## src/rtl/adder_tree_pkg.sv

```systemverilog
// Shared helpers for the pipelined masked adder tree: width arithmetic and
// the layout of the flattened inter-level sum bus.
package adder_tree_pkg;

  function automatic int unsigned clog2(input int unsigned n);
    int unsigned r;
    r = 0;
    for (int unsigned v = 1; v < n; v = v << 1) begin
      r++;
    end
    return r;
  endfunction

  // Width of one partial sum at tree level k (level 0 = raw lanes).
  function automatic int unsigned level_w(input int unsigned data_w, input int unsigned k);
    return data_w + k;
  endfunction

  function automatic bit is_pow2(input int unsigned n);
    return (n != 0) && ((n & (n - 1)) == 0);
  endfunction

  // Start bit of level k inside a bus that packs levels 0..k-1 back to back.
  function automatic int unsigned bus_offset(input int unsigned lanes, input int unsigned data_w,
                                             input int unsigned k);
    int unsigned off;
    off = 0;
    for (int unsigned j = 0; j < k; j++) begin
      off += (lanes >> j) * level_w(data_w, j);
    end
    return off;
  endfunction

endpackage

```

## src/rtl/adder_tree_level.sv

```systemverilog
// One registered tree level: pairwise adds IN_N partial sums into IN_N/2 sums
// one bit wider, carrying valid and accumulate side-band along with the data.
module adder_tree_level #(
  parameter int unsigned IN_N = 8,
  parameter int unsigned IN_W = 4
) (
  input  logic                               clk,
  input  logic                               rst,
  input  logic                               en,
  input  logic                               in_valid,
  input  logic                               in_acc,
  input  logic                               in_last,
  input  logic [IN_N*IN_W-1:0]               in_sum,
  output logic                               out_valid,
  output logic                               out_acc,
  output logic                               out_last,
  output logic [(IN_N/2)*(IN_W+1)-1:0]       out_sum
);

  localparam int unsigned OUT_N = IN_N / 2;
  localparam int unsigned OUT_W = IN_W + 1;

  logic [OUT_N*OUT_W-1:0] sum_d;

  always_comb begin
    sum_d = '0;
    for (int unsigned i = 0; i < OUT_N; i++) begin
      sum_d[i*OUT_W +: OUT_W] = OUT_W'(in_sum[(2*i)*IN_W +: IN_W])
                              + OUT_W'(in_sum[(2*i+1)*IN_W +: IN_W]);
    end
  end

  always_ff @(posedge clk or posedge rst) begin
    if (rst) begin
      out_valid <= 1'b0;
      out_acc   <= 1'b0;
      out_last  <= 1'b0;
      out_sum   <= '0;
    end else if (en) begin
      out_valid <= in_valid;
      out_acc   <= in_acc;
      out_last  <= in_last;
      out_sum   <= sum_d;
    end
  end

endmodule

```

## src/rtl/pipelined_adder_tree.sv

```systemverilog
// Pipelined masked adder tree with valid/ready handshake, global stall and a
// saturating multi-beat accumulator in the final (output) level.
module pipelined_adder_tree
  import adder_tree_pkg::*;
#(
  parameter int unsigned LANES  = 8,
  parameter int unsigned DATA_W = 4,
  parameter int unsigned ACC_W  = 10
) (
  input  logic                    clk,
  input  logic                    rst,
  input  logic                    in_valid,
  output logic                    in_ready,
  input  logic [LANES*DATA_W-1:0] in_data,
  input  logic [LANES-1:0]        in_mask,
  input  logic                    in_acc,
  input  logic                    in_last,
  output logic                    out_valid,
  input  logic                    out_ready,
  output logic [ACC_W-1:0]        out_sum,
  output logic                    out_ovf
);

  localparam int unsigned S       = clog2(LANES);
  localparam int unsigned BUS_W   = bus_offset(LANES, DATA_W, S);
  localparam int unsigned TOP_W   = level_w(DATA_W, S - 1);
  localparam int unsigned TOP_OFF = bus_offset(LANES, DATA_W, S - 1);

  if (!is_pow2(LANES) || LANES < 2 || LANES > 64) begin : gen_bad_lanes
    $error("pipelined_adder_tree: LANES must be a power of two in 2..64");
  end
  if (ACC_W < DATA_W + S) begin : gen_bad_acc_w
    $error("pipelined_adder_tree: ACC_W must be at least DATA_W + clog2(LANES)");
  end

  logic                    en;
  logic [LANES*DATA_W-1:0] masked;
  logic [BUS_W-1:0]        lvl_sum;
  logic [S-1:0]            lvl_valid;
  logic [S-1:0]            lvl_acc;
  logic [S-1:0]            lvl_last;

  assign en       = !(out_valid && !out_ready);
  assign in_ready = en;

  // Gating on in_valid as well keeps undriven data out of the tree.
  always_comb begin
    masked = '0;
    for (int unsigned i = 0; i < LANES; i++) begin
      masked[i*DATA_W +: DATA_W] = (in_valid && in_mask[i]) ? in_data[i*DATA_W +: DATA_W]
                                                            : '0;
    end
  end

  assign lvl_sum[LANES*DATA_W-1:0] = masked;
  assign lvl_valid[0]              = in_valid && in_ready;
  assign lvl_acc[0]                = in_acc;
  assign lvl_last[0]               = in_last;

  for (genvar k = 1; k < S; k++) begin : gen_lvl
    localparam int unsigned IN_N = LANES >> (k - 1);
    localparam int unsigned IN_W = level_w(DATA_W, k - 1);

    adder_tree_level #(
      .IN_N (IN_N),
      .IN_W (IN_W)
    ) u_level (
      .clk       (clk),
      .rst       (rst),
      .en        (en),
      .in_valid  (lvl_valid[k-1]),
      .in_acc    (lvl_acc[k-1]),
      .in_last   (lvl_last[k-1]),
      .in_sum    (lvl_sum[bus_offset(LANES, DATA_W, k - 1) +: IN_N*IN_W]),
      .out_valid (lvl_valid[k]),
      .out_acc   (lvl_acc[k]),
      .out_last  (lvl_last[k]),
      .out_sum   (lvl_sum[bus_offset(LANES, DATA_W, k) +: (IN_N/2)*(IN_W+1)])
    );
  end

  logic [TOP_W:0]   top_sum;
  logic [ACC_W:0]   t_ext;
  logic [ACC_W:0]   r_raw;
  logic [ACC_W-1:0] r_sat;
  logic             r_ovf;
  logic [ACC_W-1:0] acc_q;
  logic             grp_ovf_q;

  assign top_sum = (TOP_W+1)'(lvl_sum[TOP_OFF +: TOP_W])
                 + (TOP_W+1)'(lvl_sum[TOP_OFF+TOP_W +: TOP_W]);
  assign t_ext   = (ACC_W+1)'(top_sum);
  // acc < 2^ACC_W and t < 2^ACC_W, so the carry bit alone flags overflow.
  assign r_raw   = {1'b0, acc_q} + t_ext;
  assign r_ovf   = r_raw[ACC_W];
  assign r_sat   = r_ovf ? '1 : r_raw[ACC_W-1:0];

  always_ff @(posedge clk or posedge rst) begin
    if (rst) begin
      out_valid <= 1'b0;
      out_sum   <= '0;
      out_ovf   <= 1'b0;
      acc_q     <= '0;
      grp_ovf_q <= 1'b0;
    end else if (en) begin
      out_valid <= 1'b0;
      if (lvl_valid[S-1]) begin
        if (!lvl_acc[S-1]) begin
          out_valid <= 1'b1;
          out_sum   <= t_ext[ACC_W-1:0];
          out_ovf   <= 1'b0;
        end else if (lvl_last[S-1]) begin
          out_valid <= 1'b1;
          out_sum   <= r_sat;
          out_ovf   <= grp_ovf_q | r_ovf;
          acc_q     <= '0;
          grp_ovf_q <= 1'b0;
        end else begin
          acc_q     <= r_sat;
          grp_ovf_q <= grp_ovf_q | r_ovf;
        end
      end
    end
  end

endmodule
```

## config.mk

```make
export PLATFORM = asap7
export DESIGN_NAME = pipelined_adder_tree
export DESIGN_NICKNAME = d
export VERILOG_FILES = /design/src/rtl/adder_tree_pkg.sv /design/src/rtl/adder_tree_level.sv /design/src/rtl/pipelined_adder_tree.sv
export SDC_FILE = /design/constraint.sdc
export NUM_CORES = 1
export LEC_CHECK = 0
export ABC_AREA = 1
export BUFFER_PORTS_ARGS = -buffer_cell BUFx2_ASAP7_75t_R
export CORE_UTILIZATION = 40
export CORNER = WC
export DETAILED_ROUTE_END_ITERATION = 10
export GPL_TIMING_DRIVEN = 0
export PLACE_DENSITY = 0.66
export SYNTH_ARGS = -nofsm -noshare
export SYNTH_HDL_FRONTEND = slang
export SYNTH_SLANG_ARGS = --single-unit
```

## constraint.sdc

```tcl
# times in ps, capacitances in fF
create_clock -name clk -period 1410 [get_ports clk]
set_input_delay 70.5 -clock clk [delete_from_list [all_inputs] [get_ports clk]]
set_output_delay 70.5 -clock clk [all_outputs]
set_load 1 [all_outputs]
```

-- Word level (Yosys, flattened, before mapping)
Cells that the tools add are included.
- register bits after elaboration: 61
- logic and storage cells: 56
- $add $sub $neg: 8
- equal/unequal tests: 1
- multiplexer cells: 18
- bitwise gates (word level): 2
- reduce and logical (&&, ||, !) cells: 14
- operators with widths (cell ; number):
    10-bit 2-to-1 mux ; 4
    4-bit 2-to-1 mux ; 8
    4-bit by 4-bit adder with 5-bit output ; 4
    5-bit by 5-bit adder with 6-bit output ; 2
    10-bit by 7-bit adder with 11-bit output ; 1
    1-bit logical AND ; 10
    6-bit by 6-bit adder with 7-bit output ; 1
    1-bit 2-to-1 mux ; 6
    3-bit AND reduction ; 2
    1-bit logical NOT ; 2
    2-bit != test (second input constant) ; 1
    1-bit NOT ; 1
    1-bit bitwise OR ; 1

-- Depth between registers and ports, before layout
Gate-level depths: netlist of the first run.
- word-level depth: 5
- depth in mapped cells: 13

-- By module
A second synthesis of the first run with hierarchy kept.
- cell total of the unflattened synthesis: 600
- area total of the unflattened synthesis: 75.379 µm²
- modules (own cells, without submodules) (module ; instances ; cells an instance ; area each (µm²)):
    pipelined_adder_tree ; 1 ; 293 ; 34.934
    adder_tree_level (gen_lvl[1].u_level) ; 1 ; 171 ; 23.051
    adder_tree_level (gen_lvl[2].u_level) ; 1 ; 136 ; 17.394

-- Least setup slack after synthesis of the first run
OpenSTA, ideal clock, no wires.
- path type: register to register
- start: register gen_lvl[2].u_level.out_sum[7]
- end: register acc_q[0]
- arrival time: 702.8 ps
- required time: 1367.3 ps
- path slack: 664.6 ps
- cell stages (with the launch flop): 12
- buffers on the path: 1
- period minus slack after synthesis: 745.4 ps
- cell sequence: DFFASRHQNx1 INVx1 FAx1 FAx1 AOI21x1 OAI21x1 AND2x2 OAI21x1 OAI21x1 BUFx12f NOR2x1 OAI22x1
- longest elaborated chain between the ends: 4
- RTL lines (item ; line ; source):
    start, declared ; adder_tree_level.sv:17 ; output logic [(IN_N/2)*(IN_W+1)-1:0] out_sum
    start signal, assigned ; adder_tree_level.sv:43 ; out_sum <= sum_d;
    6-bit by 6-bit adder with 7-bit output ; pipelined_adder_tree.sv:91 ; + (TOP_W+1)'(lvl_sum[TOP_OFF+TOP_W +: TOP_W]);
    10-bit by 7-bit adder with 11-bit output ; pipelined_adder_tree.sv:94 ; assign r_raw = {1'b0, acc_q} + t_ext;
    10-bit 2-to-1 mux ; pipelined_adder_tree.sv:96 ; assign r_sat = r_ovf ? '1 : r_raw[ACC_W-1:0];
    10-bit 2-to-1 mux ; pipelined_adder_tree.sv:112 ; end else if (lvl_last[S-1]) begin
    end signal, assigned ; pipelined_adder_tree.sv:119 ; acc_q <= r_sat;
    end, declared ; pipelined_adder_tree.sv:87 ; logic [ACC_W-1:0] acc_q;
No other way between the ends.
A chain may end at the register's enable or synchronous reset.

-- Final worst setup path of the first run
Same ends and word-level chain as after synthesis.

==> summary.txt, run 1 <==
Run status
  • Status: finished, final reports clean

Worst setup path
  • Max incr delay on CP: 206 ps
  • CP bufs+invs: 2
  • Critical path cell sequence: INVx1 -> FAx1 -> FAx1 -> AOI21x1 -> OAI21x1 -> AND2x2 -> OAI21x1 -> OAI21x1 -> BUFx12f -> NOR2x1 -> OAI22x1
  • Crit-path max FO: 10
  • WP data arrival: 879 ps
  • Worst Setup Path Type: reg2reg
  • Critical Path Slowest Stage Cell: FAx1
  • R2R cell count: 11
  • Worst setup SP type: register
  • Cell family with most CP delay: adder cells
  • R2R setup slack: 582 ps
  • Crit path capture type: register
  • Worst r2r dst: acc_q[0]$_DFFE_PP0P_
  • Most frequent CP cell: OAI21x1
  • CP required: 1462 ps
  • Worst r2r src: gen_lvl[2].u_level.out_sum[7]$_DFFE_PP0N_

STA
  • Crit path time final: 828 ps
  • Skew final: 6.02 ps
  • Slew of the pin with the lowest slew margin: 251 ps
  • Setup Viol. Count Final: 0
  • Fin. max-slew vios: 0
  • TNS Setup: 0 ps
  • Final Hold Viols: 0
  • Final cycle utilization of the critical path: 58.7%
  • Max frequency: 1.21 GHz
  • Slew margin rel.: 21.6%
  • RSZ-0062 raised after global routing: no

Global routing
  • Vias in the first global route: 4352
  • Largest net degree at the start of global routing: 23
  • First-pass GRT wire length: 1960 um
  • Total GRT Usage: 7.01%
  • Global route total overflow: 0

Detailed routing
  • WL per Instance: 1.56 um
  • Final antenna-violating net count: 0
  • Routed vias: 4158
  • Total wire length: 1120 um
  • Drt via density: 5.80
  • DRT Pass-1 Iters: 3
  • Iter 0 DRT Violations: 92
  • DRC: 0

Power
  • Power per cell area: 3210 nW/um^2
  • Lkg Pwr: 729 nW
  • Worst VDD drop: 0.941 mV

Layout
  • Area grow syn2layout: 18.5%
  • Design area: 77.3 sq um
  • Final #Nets: 687
  • # diodes: 0
  • Share of layout cells above drive strength 1: 21.2%
  • Filler cells: 866

Placed design
  • PortBufs: 57
  • Placed Area: 75.3 sq um
  • Dpl hpwl: 947 um
  • Routability cong.: 0.553

Logic synthesis
  • Area contributors post-synth: DFFASRHQNx1, NOR2x1, FAx1, OAI21x1, AO21x1
  • Yosys top cell area share: 35.4%
  • Top FF cell, synth: DFFASRHQNx1
  • Post-synth cell types: 31
  • Flops & latches, synth: 61
  • Async set or reset register ratio after synthesis: 100%
  • Most common cell in the netlist: INVx1
  • Mapped Avg Cell Area: 0.134 sq um
  • Mapped Area: 65.3 sq um
  • Syn. warnings: 1
  • Sequential-to-total area share from yosys stat: 35.4%
  • Cell taking the most area after synthesis: DFFASRHQNx1
  • Cells after Synth: 486
  • Top cells by count, synth: INVx1, NOR2x1, DFFASRHQNx1, AO21x1, NAND2x1

Clock tree
  • CTS tree: done
  • CTS HTree Levels: 3
  • Total CTS buffers: 9
  • Clk sinks: 61
  • CTS Buffer Depth: 2
  • Root Buffer: BUFx4
  • Clk pin slew, worst setup/hold paths: 31 ps
  • Post-CTS sizing: 0
  • # Post-CTS Setup Buffers: 0
  • Clk Latency, worst-skew pair: 90 ps

Min path
  • Hold Startpoint: out_ready
  • HP Class: in2reg
  • Min-Delay Path Depth: 3
  • Hold Path End: gen_lvl[2].u_level.out_sum[3]$_DFFE_PP0N_

Die
  • Die W: 14.8 um
  • Core area: 162 sq um
  • Die area: 218 sq um
  • Initial Util: 40.4%
  • DIE HEIGHT: 14.8 um
  • Ports: 59
  • Num rows: 47

Job
  • Maxcap violations: 0
-- worst min-delay path: cells and delay by family --
kind,cells,cell delay (ps)
buf+inv,1,21
compound gates,1,12
simple gates,1,26
-- worst max path at each step --
stage	depth (start not counted)	slack, ps	endpoint	from
4_1_cts	11	579	acc_q[0]$_DFFE_PP0P_	gen_lvl[2].u_level.out_sum[7]$_DFFE_PP0N_
6_report	11	582	acc_q[0]$_DFFE_PP0P_	gen_lvl[2].u_level.out_sum[7]$_DFFE_PP0N_
3_5_place_dp	11	584	acc_q[0]$_DFFE_PP0P_	gen_lvl[2].u_level.out_sum[7]$_DFFE_PP0N_
3_3_place_gp	11	591	acc_q[0]$_DFFE_PP0P_	gen_lvl[2].u_level.out_sum[7]$_DFFE_PP0N_
2_1_floorplan	11	665	acc_q[0]$_DFFE_PP0P_	gen_lvl[2].u_level.out_sum[7]$_DFFE_PP0N_
5_1_grt	11	543	acc_q[0]$_DFFE_PP0P_	gen_lvl[2].u_level.out_sum[7]$_DFFE_PP0N_
-- area by class of cell --
cell class	instances	area, sq um	share of cell area (%)
repair buffers	62	4.90	6.33
inverters	79	3.53	4.56
well taps	94	2.74	3.54
multi-input cells	327	36.7	47.4
tie cells	61	2.67	3.45
plain buffers	18	1.92	2.49
clock inverters	2	0.160	0.207
flip-flops and latches	61	23.1	29.9
clock buffers	13	1.60	2.07
-- stage by stage --
step	instances	power, W	hold slack (ps)	setup slack, ps	utilization (%)
2_1_floorplan	546	0.000199	78.7	665	-
3_3_place_gp	697	0.000216	82.2	591	46.2
3_5_place_dp	699	0.000219	82.9	584	46.6
4_1_cts	715	0.000250	4.01	579	47.7
5_1_grt	717	0.000261	9.81	543	47.8
6_report	717	0.000248	14.7	582	47.8
-- sequential cells by signal (all words and copies together) (netlist names) --
signal / cells
acc_q: 10
gen_lvl.u_level.out_acc: 2
gen_lvl.u_level.out_last: 2
gen_lvl.u_level.out_sum: 32
gen_lvl.u_level.out_valid: 2
grp_ovf_q: 1
out_ovf: 1
out_sum: 10
out_valid: 1
-- where the power goes --
group          leakage, nW  switching [W]  internal [W]
Sequential             129      0.0000105     0.0000492
Clock                 31.0      0.0000143     0.0000169
Combinational          569      0.0000912     0.0000654
-- cells by family after synthesis --
kind of cell	count (synthesis)	synth area share [%]
xor+xnor	22	5.45
compound gates	111	18.5
fa+ha+maj	23	7.08
buf+inv	97	8.31
flops	61	35.4
other cells	1	0.0670
simple gates	171	25.2
-- metal layers --
| metal | vias up | track usage (%) | routed length [um] |
|---|---|---|---|
| M6 | 0 | 0 | 0 |
| M7 | - | 0 | 0 |
| M2 | 2260 | 15.0 | 406 |
| M5 | 0 | 2.02 | 20 |
| M3 | 186 | 14.7 | 583 |
| M1 | 1691 | - | - |
| M4 | 21 | 2.47 | 105 |
-- cells in the final DEF, fill, tap and decap left out, types with 2 or more instances in the layout --
master and instances:
BUFx2 75, NAND2x1 40, TIEHIx1 61, INVx1 75, OAI21x1 37, NOR2x1 74
FAx1 22, XNOR2x2 2, AOI21x1 22, DFFASRHQNx1 61, BUFx12f 5, NOR2x2 2
OAI22x1 7, OR3x1 2, OA21x2 2, INVx3 2, AND3x1 27, AND2x2 6
BUFx10 3, INVx2 3, NOR3x1 7, AO21x1 40, BUFx4 9, XOR2x2 18
NAND3x1 11
-- repair_timing --
item / CTS / global route
hold buffers: 1 / 2
setup endpoints to repair: 0 / 0
endpoints found under the hold margin: 9 / 2
(Power assumes the default switching activity.)
==> run 2: changes to the inputs <==
- ABC_AREA: 1 -> 0
- PLACE_DENSITY: 0.66 -> 0.68
- clock period: 1410 -> 736 ps (I/O delays scaled with it)
==> run 2 against run 1 <==
- critical path depth stayed put
- clock power up 88%
- design area decreased by 1.5%
- synthesized cell count fell by 6.6%
- utilization increased by 1.1 points
- sequential share of layout area rose by 0.47 points
- register-to-register slack worse by 550 ps
- combinational power rose to 2.9 times the previous value
- flip-flop and latch count unchanged
- clock skew about the same
- critical path type unchanged
- critical endpoint is now acc_q[6]$_DFFE_PP0P_
- highest routed layer unchanged
==> summary.txt, run 2 <==
Worst setup path
  • Crit path capture type: register
  • Crit-path max FO: 10 (unchanged)
  • Max incr delay on CP: 109 ps (-96 ps)
  • Cell family with most CP delay: adder cells
  • Worst setup SP type: register
  • Worst Setup Path Type: reg2reg
  • Critical path cell sequence: NOR2x1 -> FAx1 -> BUFx3 -> FAx1 -> MAJx2 -> AOI221x1 -> OR4x2 -> NAND2x2 -> BUFx12f -> OA21x2 -> OA21x2
  • CP required: 797 ps (-665 ps)
  • WP data arrival: 765 ps (-114 ps)
  • Critical Path Slowest Stage Cell: DFFASRHQNx1
  • CP bufs+invs: 2 (unchanged)

Logic synthesis
  • Largest family of logic cells by synthesized area: compound AO/OA/AOI/OAI gates
  • Post-synthesis xor/xnor area fraction: 6.35% (+0.90 points)
  • Yosys top cell area share: 36.5% (+1.0 points)
  • Sequential-to-total area share from yosys stat: 36.5% (+1.0 points)
  • Compound-Gate Fraction of Synth Area: 22.1% (+3.6 points)
  • Mapped Avg Cell Area: 0.140 sq um (+4.0%)
  • Post-synth cell types: 40 (+29%)
  • Most common cell in the netlist: DFFASRHQNx1
  • Syn. warnings: 1 (unchanged)
  • Top cells by count, synth: DFFASRHQNx1, INVx1, AND3x1, OA21x2, NAND2x1
  • Mapped Area: 63.4 sq um (-2.9%)
  • Cell taking the most area after synthesis: DFFASRHQNx1
  • Area contributors post-synth: DFFASRHQNx1, FAx1, OA21x2, AND3x1, INVx1
  • Adder-cell share of the synthesized area: 7.91% (+0.83 points)
  • Async set or reset register ratio after synthesis: 100% (unchanged)
  • Top FF cell, synth: DFFASRHQNx1
  • Cells after Synth: 454 (-6.6%)
  • Post-synthesis simple-gate area fraction: 19.1% (-6.1 points)
  • Flops & latches, synth: 61 (unchanged)

Layout
  • Biggest regs: gen_lvl.u_level.out_sum x32, acc_q x10, out_sum x10
  • Most frequent cells in the layout: BUFx2, DFFASRHQNx1, TIEHIx1, INVx1, AND3x1
  • Filler cells: 822 (-5.1%)
  • Biggest register: gen_lvl.u_level.out_sum
  • Share of layout cells above drive strength 1: 37.3% (+16 points)
  • Area grow syn2layout: 20.1%
  • # diodes: 0 (unchanged)
  • Fin cells: 693 (-3.3%)
  • Design area: 76.1 sq um (-1.5%)
  • Commonest non-fill, non-tap cell in the layout: BUFx2
  • Max FFs per register: 32 (unchanged)
  • Final #Nets: 664 (-3.3%)

Die
  • Die area: 213 sq um (-2.5%)
  • Core area: 156 sq um (-3.8%)
  • Num rows: 46 (-2.1%)
  • DIE HEIGHT: 14.6 um (-1.2%)
  • Initial Util: 40.8% (+0.39 points)
  • Die W: 14.6 um (-1.2%)
  • Ports: 59 (unchanged)

Detailed routing
  • Drt via density: 6.19 (+6.8%)
  • DRT Pass-1 Iters: 4 (+1)
  • DRC: 0 (unchanged)
  • Total wire length: 1150 um (+2.6%)
  • Iter 0 DRT Violations: 116 (+26%)
  • Final antenna-violating net count: 0 (unchanged)
  • Routed vias: 4293 (+3.2%)
  • WL per Instance: 1.65 um (+6.2%)

Clock tree
  • CTS tree: done
  • Clk sinks: 61 (unchanged)
  • Clk Latency, worst-skew pair: 90 ps (about the same)
  • CTS Buffer Depth: 2 (unchanged)
  • Root Buffer: BUFx4
  • Post-CTS sizing: 0 (unchanged)
  • Clk pin slew, worst setup/hold paths: 33 ps (+2 ps)
  • CTS HTree Levels: 3 (unchanged)
  • Total CTS buffers: 9 (unchanged)

Global routing
  • Vias in the first global route: 4232 (-2.8%)
  • Global route total overflow: 0 (unchanged)
  • First-pass GRT wire length: 1940 um (-1.4%)
  • Largest net degree at the start of global routing: 25 (+8.7%)
  • Total GRT Usage: 6.93% (-0.080 points)

Placed design
  • Dpl hpwl: 922 um (-2.6%)
  • Placed instance count: 666 (-4.7%)
  • Placed Area: 73.6 sq um (-2.4%)
  • Routability cong.: 0.547 (-0.98%)
  • PortBufs: 58 (+1.8%)

Run status
  • Status: finished, final reports clean

Min path
  • HP Class: in2async

STA
  • Final Hold Viols: 0 (unchanged)
  • Max frequency: 1.42 GHz (+17%)
  • Skew final: 5.99 ps (-0.0312 ps)
  • Slew margin rel.: 61.8% (+40 points)
  • RSZ-0062 raised after global routing: no
  • Setup Viol. Count Final: 0 (unchanged)
  • Final cycle utilization of the critical path: 95.7% (+37 points)
  • Slew of the pin with the lowest slew margin: 122 ps (-129 ps)
  • Fin. max-slew vios: 0 (unchanged)
  • Worst hold slack: 12.1 ps (-2.63 ps)
  • Crit path time final: 705 ps (-123 ps)

Power
  • Worst VDD drop: 2.49 mV (+160%)
  • Lkg Pwr: 720 nW (-1.3%)
  • Total design power: 0.000648 W (+160%)
  • Power per cell area: 8510 nW/um^2 (+160%)

Job
  • Maxcap violations: 0 (unchanged)
-- run 2: cell types whose count changed after synthesis, sizes merged, moves of 9 or more --
cell	change
NAND3	-10
XNOR2	+9
OA21	+34
INV	-20
AO21	-13
NAND2	-11
AND3	+11
AND2	+15
NOR2	-58
BUF	+9
OR3	+13
AOI21	-10
OAI21	-28
-- run 2: area by class of cell --
type	count	area, sq um	share of cell area [%]
clock buffers	12	1.40	1.84
plain buffers	27	2.49	3.27
well taps	92	2.68	3.52
clock inverters	4	0.350	0.460
multi-input cells	307	35.3	46.3
inverters	59	2.61	3.43
flip-flops and latches	61	23.1	30.4
repair buffers	70	5.55	7.30
tie cells	61	2.67	3.50
-- run 2: kinds of logic (layout without fill, tap and decap cells) --
| family | count (synthesis) | after routing |
|---|---|---|
| XOR/XNOR | 25 | 25 |
| AO/OA/AOI/OAI | 119 | 119 |
| other | 1 | 61 |
| AND/OR/NAND/NOR | 136 | 137 |
| flip-flops | 61 | 61 |
| adder cells (fa/ha/maj) | 26 | 26 |
| buffers and inverters | 86 | 172 |
-- run 2: worst reg2reg max path: stages (launching register included) --
cell and delay, ps:
DFFASRHQNx1 109, NOR2x1 37, FAx1 106, BUFx3 44, FAx1 55, MAJx2 64
AOI221x1 30, OR4x2 88, NAND2x2 39, BUFx12f 39, OA21x2 35, OA21x2 31
-- run 2: path summary, 6_finish.rpt --
kind	startpoint	end	slack, ps	cells past startpoint
worst max-delay path	gen_lvl[2].u_level.out_sum[0]$_DFFE_PP0N_	acc_q[6]$_DFFE_PP0P_	31	11
worst min-delay path	rst	gen_lvl[1].u_level.out_last$_DFFE_PP0N_	12	4
worst max register to register	gen_lvl[2].u_level.out_sum[0]$_DFFE_PP0N_	acc_q[6]$_DFFE_PP0P_	31	11
worst min register to register	out_sum[2]$_DFFE_PP0P_	out_sum[2]$_DFFE_PP0P_	83	1
max in group asynchronous	rst	acc_q[6]$_DFFE_PP0P_	631	5
min in group clk	in_last	gen_lvl[1].u_level.out_last$_DFFE_PP0N_	26	4
-- run 2: power by group --
group / switching [W] / internal, W / leakage (nW)
clock network: 0.0000293 / 0.0000293 / 29.9
registers: 0.0000209 / 0.000115 / 139
logic: 0.000215 / 0.000238 / 551
-- run 2: metal layers --
| layer | track usage, % | up-vias | routed length (um) |
|---|---|---|---|
| M5 | 1.93 | 0 | 20 |
| M4 | 2.36 | 24 | 91 |
| M6 | 0 | 0 | 0 |
| M1 | - | 1692 | - |
| M7 | 0 | - | 0 |
| M2 | 14.6 | 2404 | 427 |
| M3 | 14.8 | 173 | 606 |
-- run 2: per-stage QoR --
| stage | util [%] | setup WS (ps) | setup TNS [ps] |
|---|---|---|---|
| finish | 48.9 | 31.4 | 0 |
| global route | 48.9 | 2.41 | 0 |
| CTS | 48.8 | 10.4 | 0 |
| detailed placement | 47.3 | -50.6 | -541 |
| global placement | 46.9 | -45.8 | -431 |
| floorplan | - | 33.9 | 0 |
-- run 2: what timing repair did --
| item | CTS | global route |
|---|---|---|
| pin swaps | 1 | 2 |
| endpoints found under the hold margin | 16 | 0 |
| setup endpoints to repair | 20 | 11 |
| hold buffers | 6 | 0 |
| setup buffers | 2 | 2 |
| cloned | 0 | 1 |
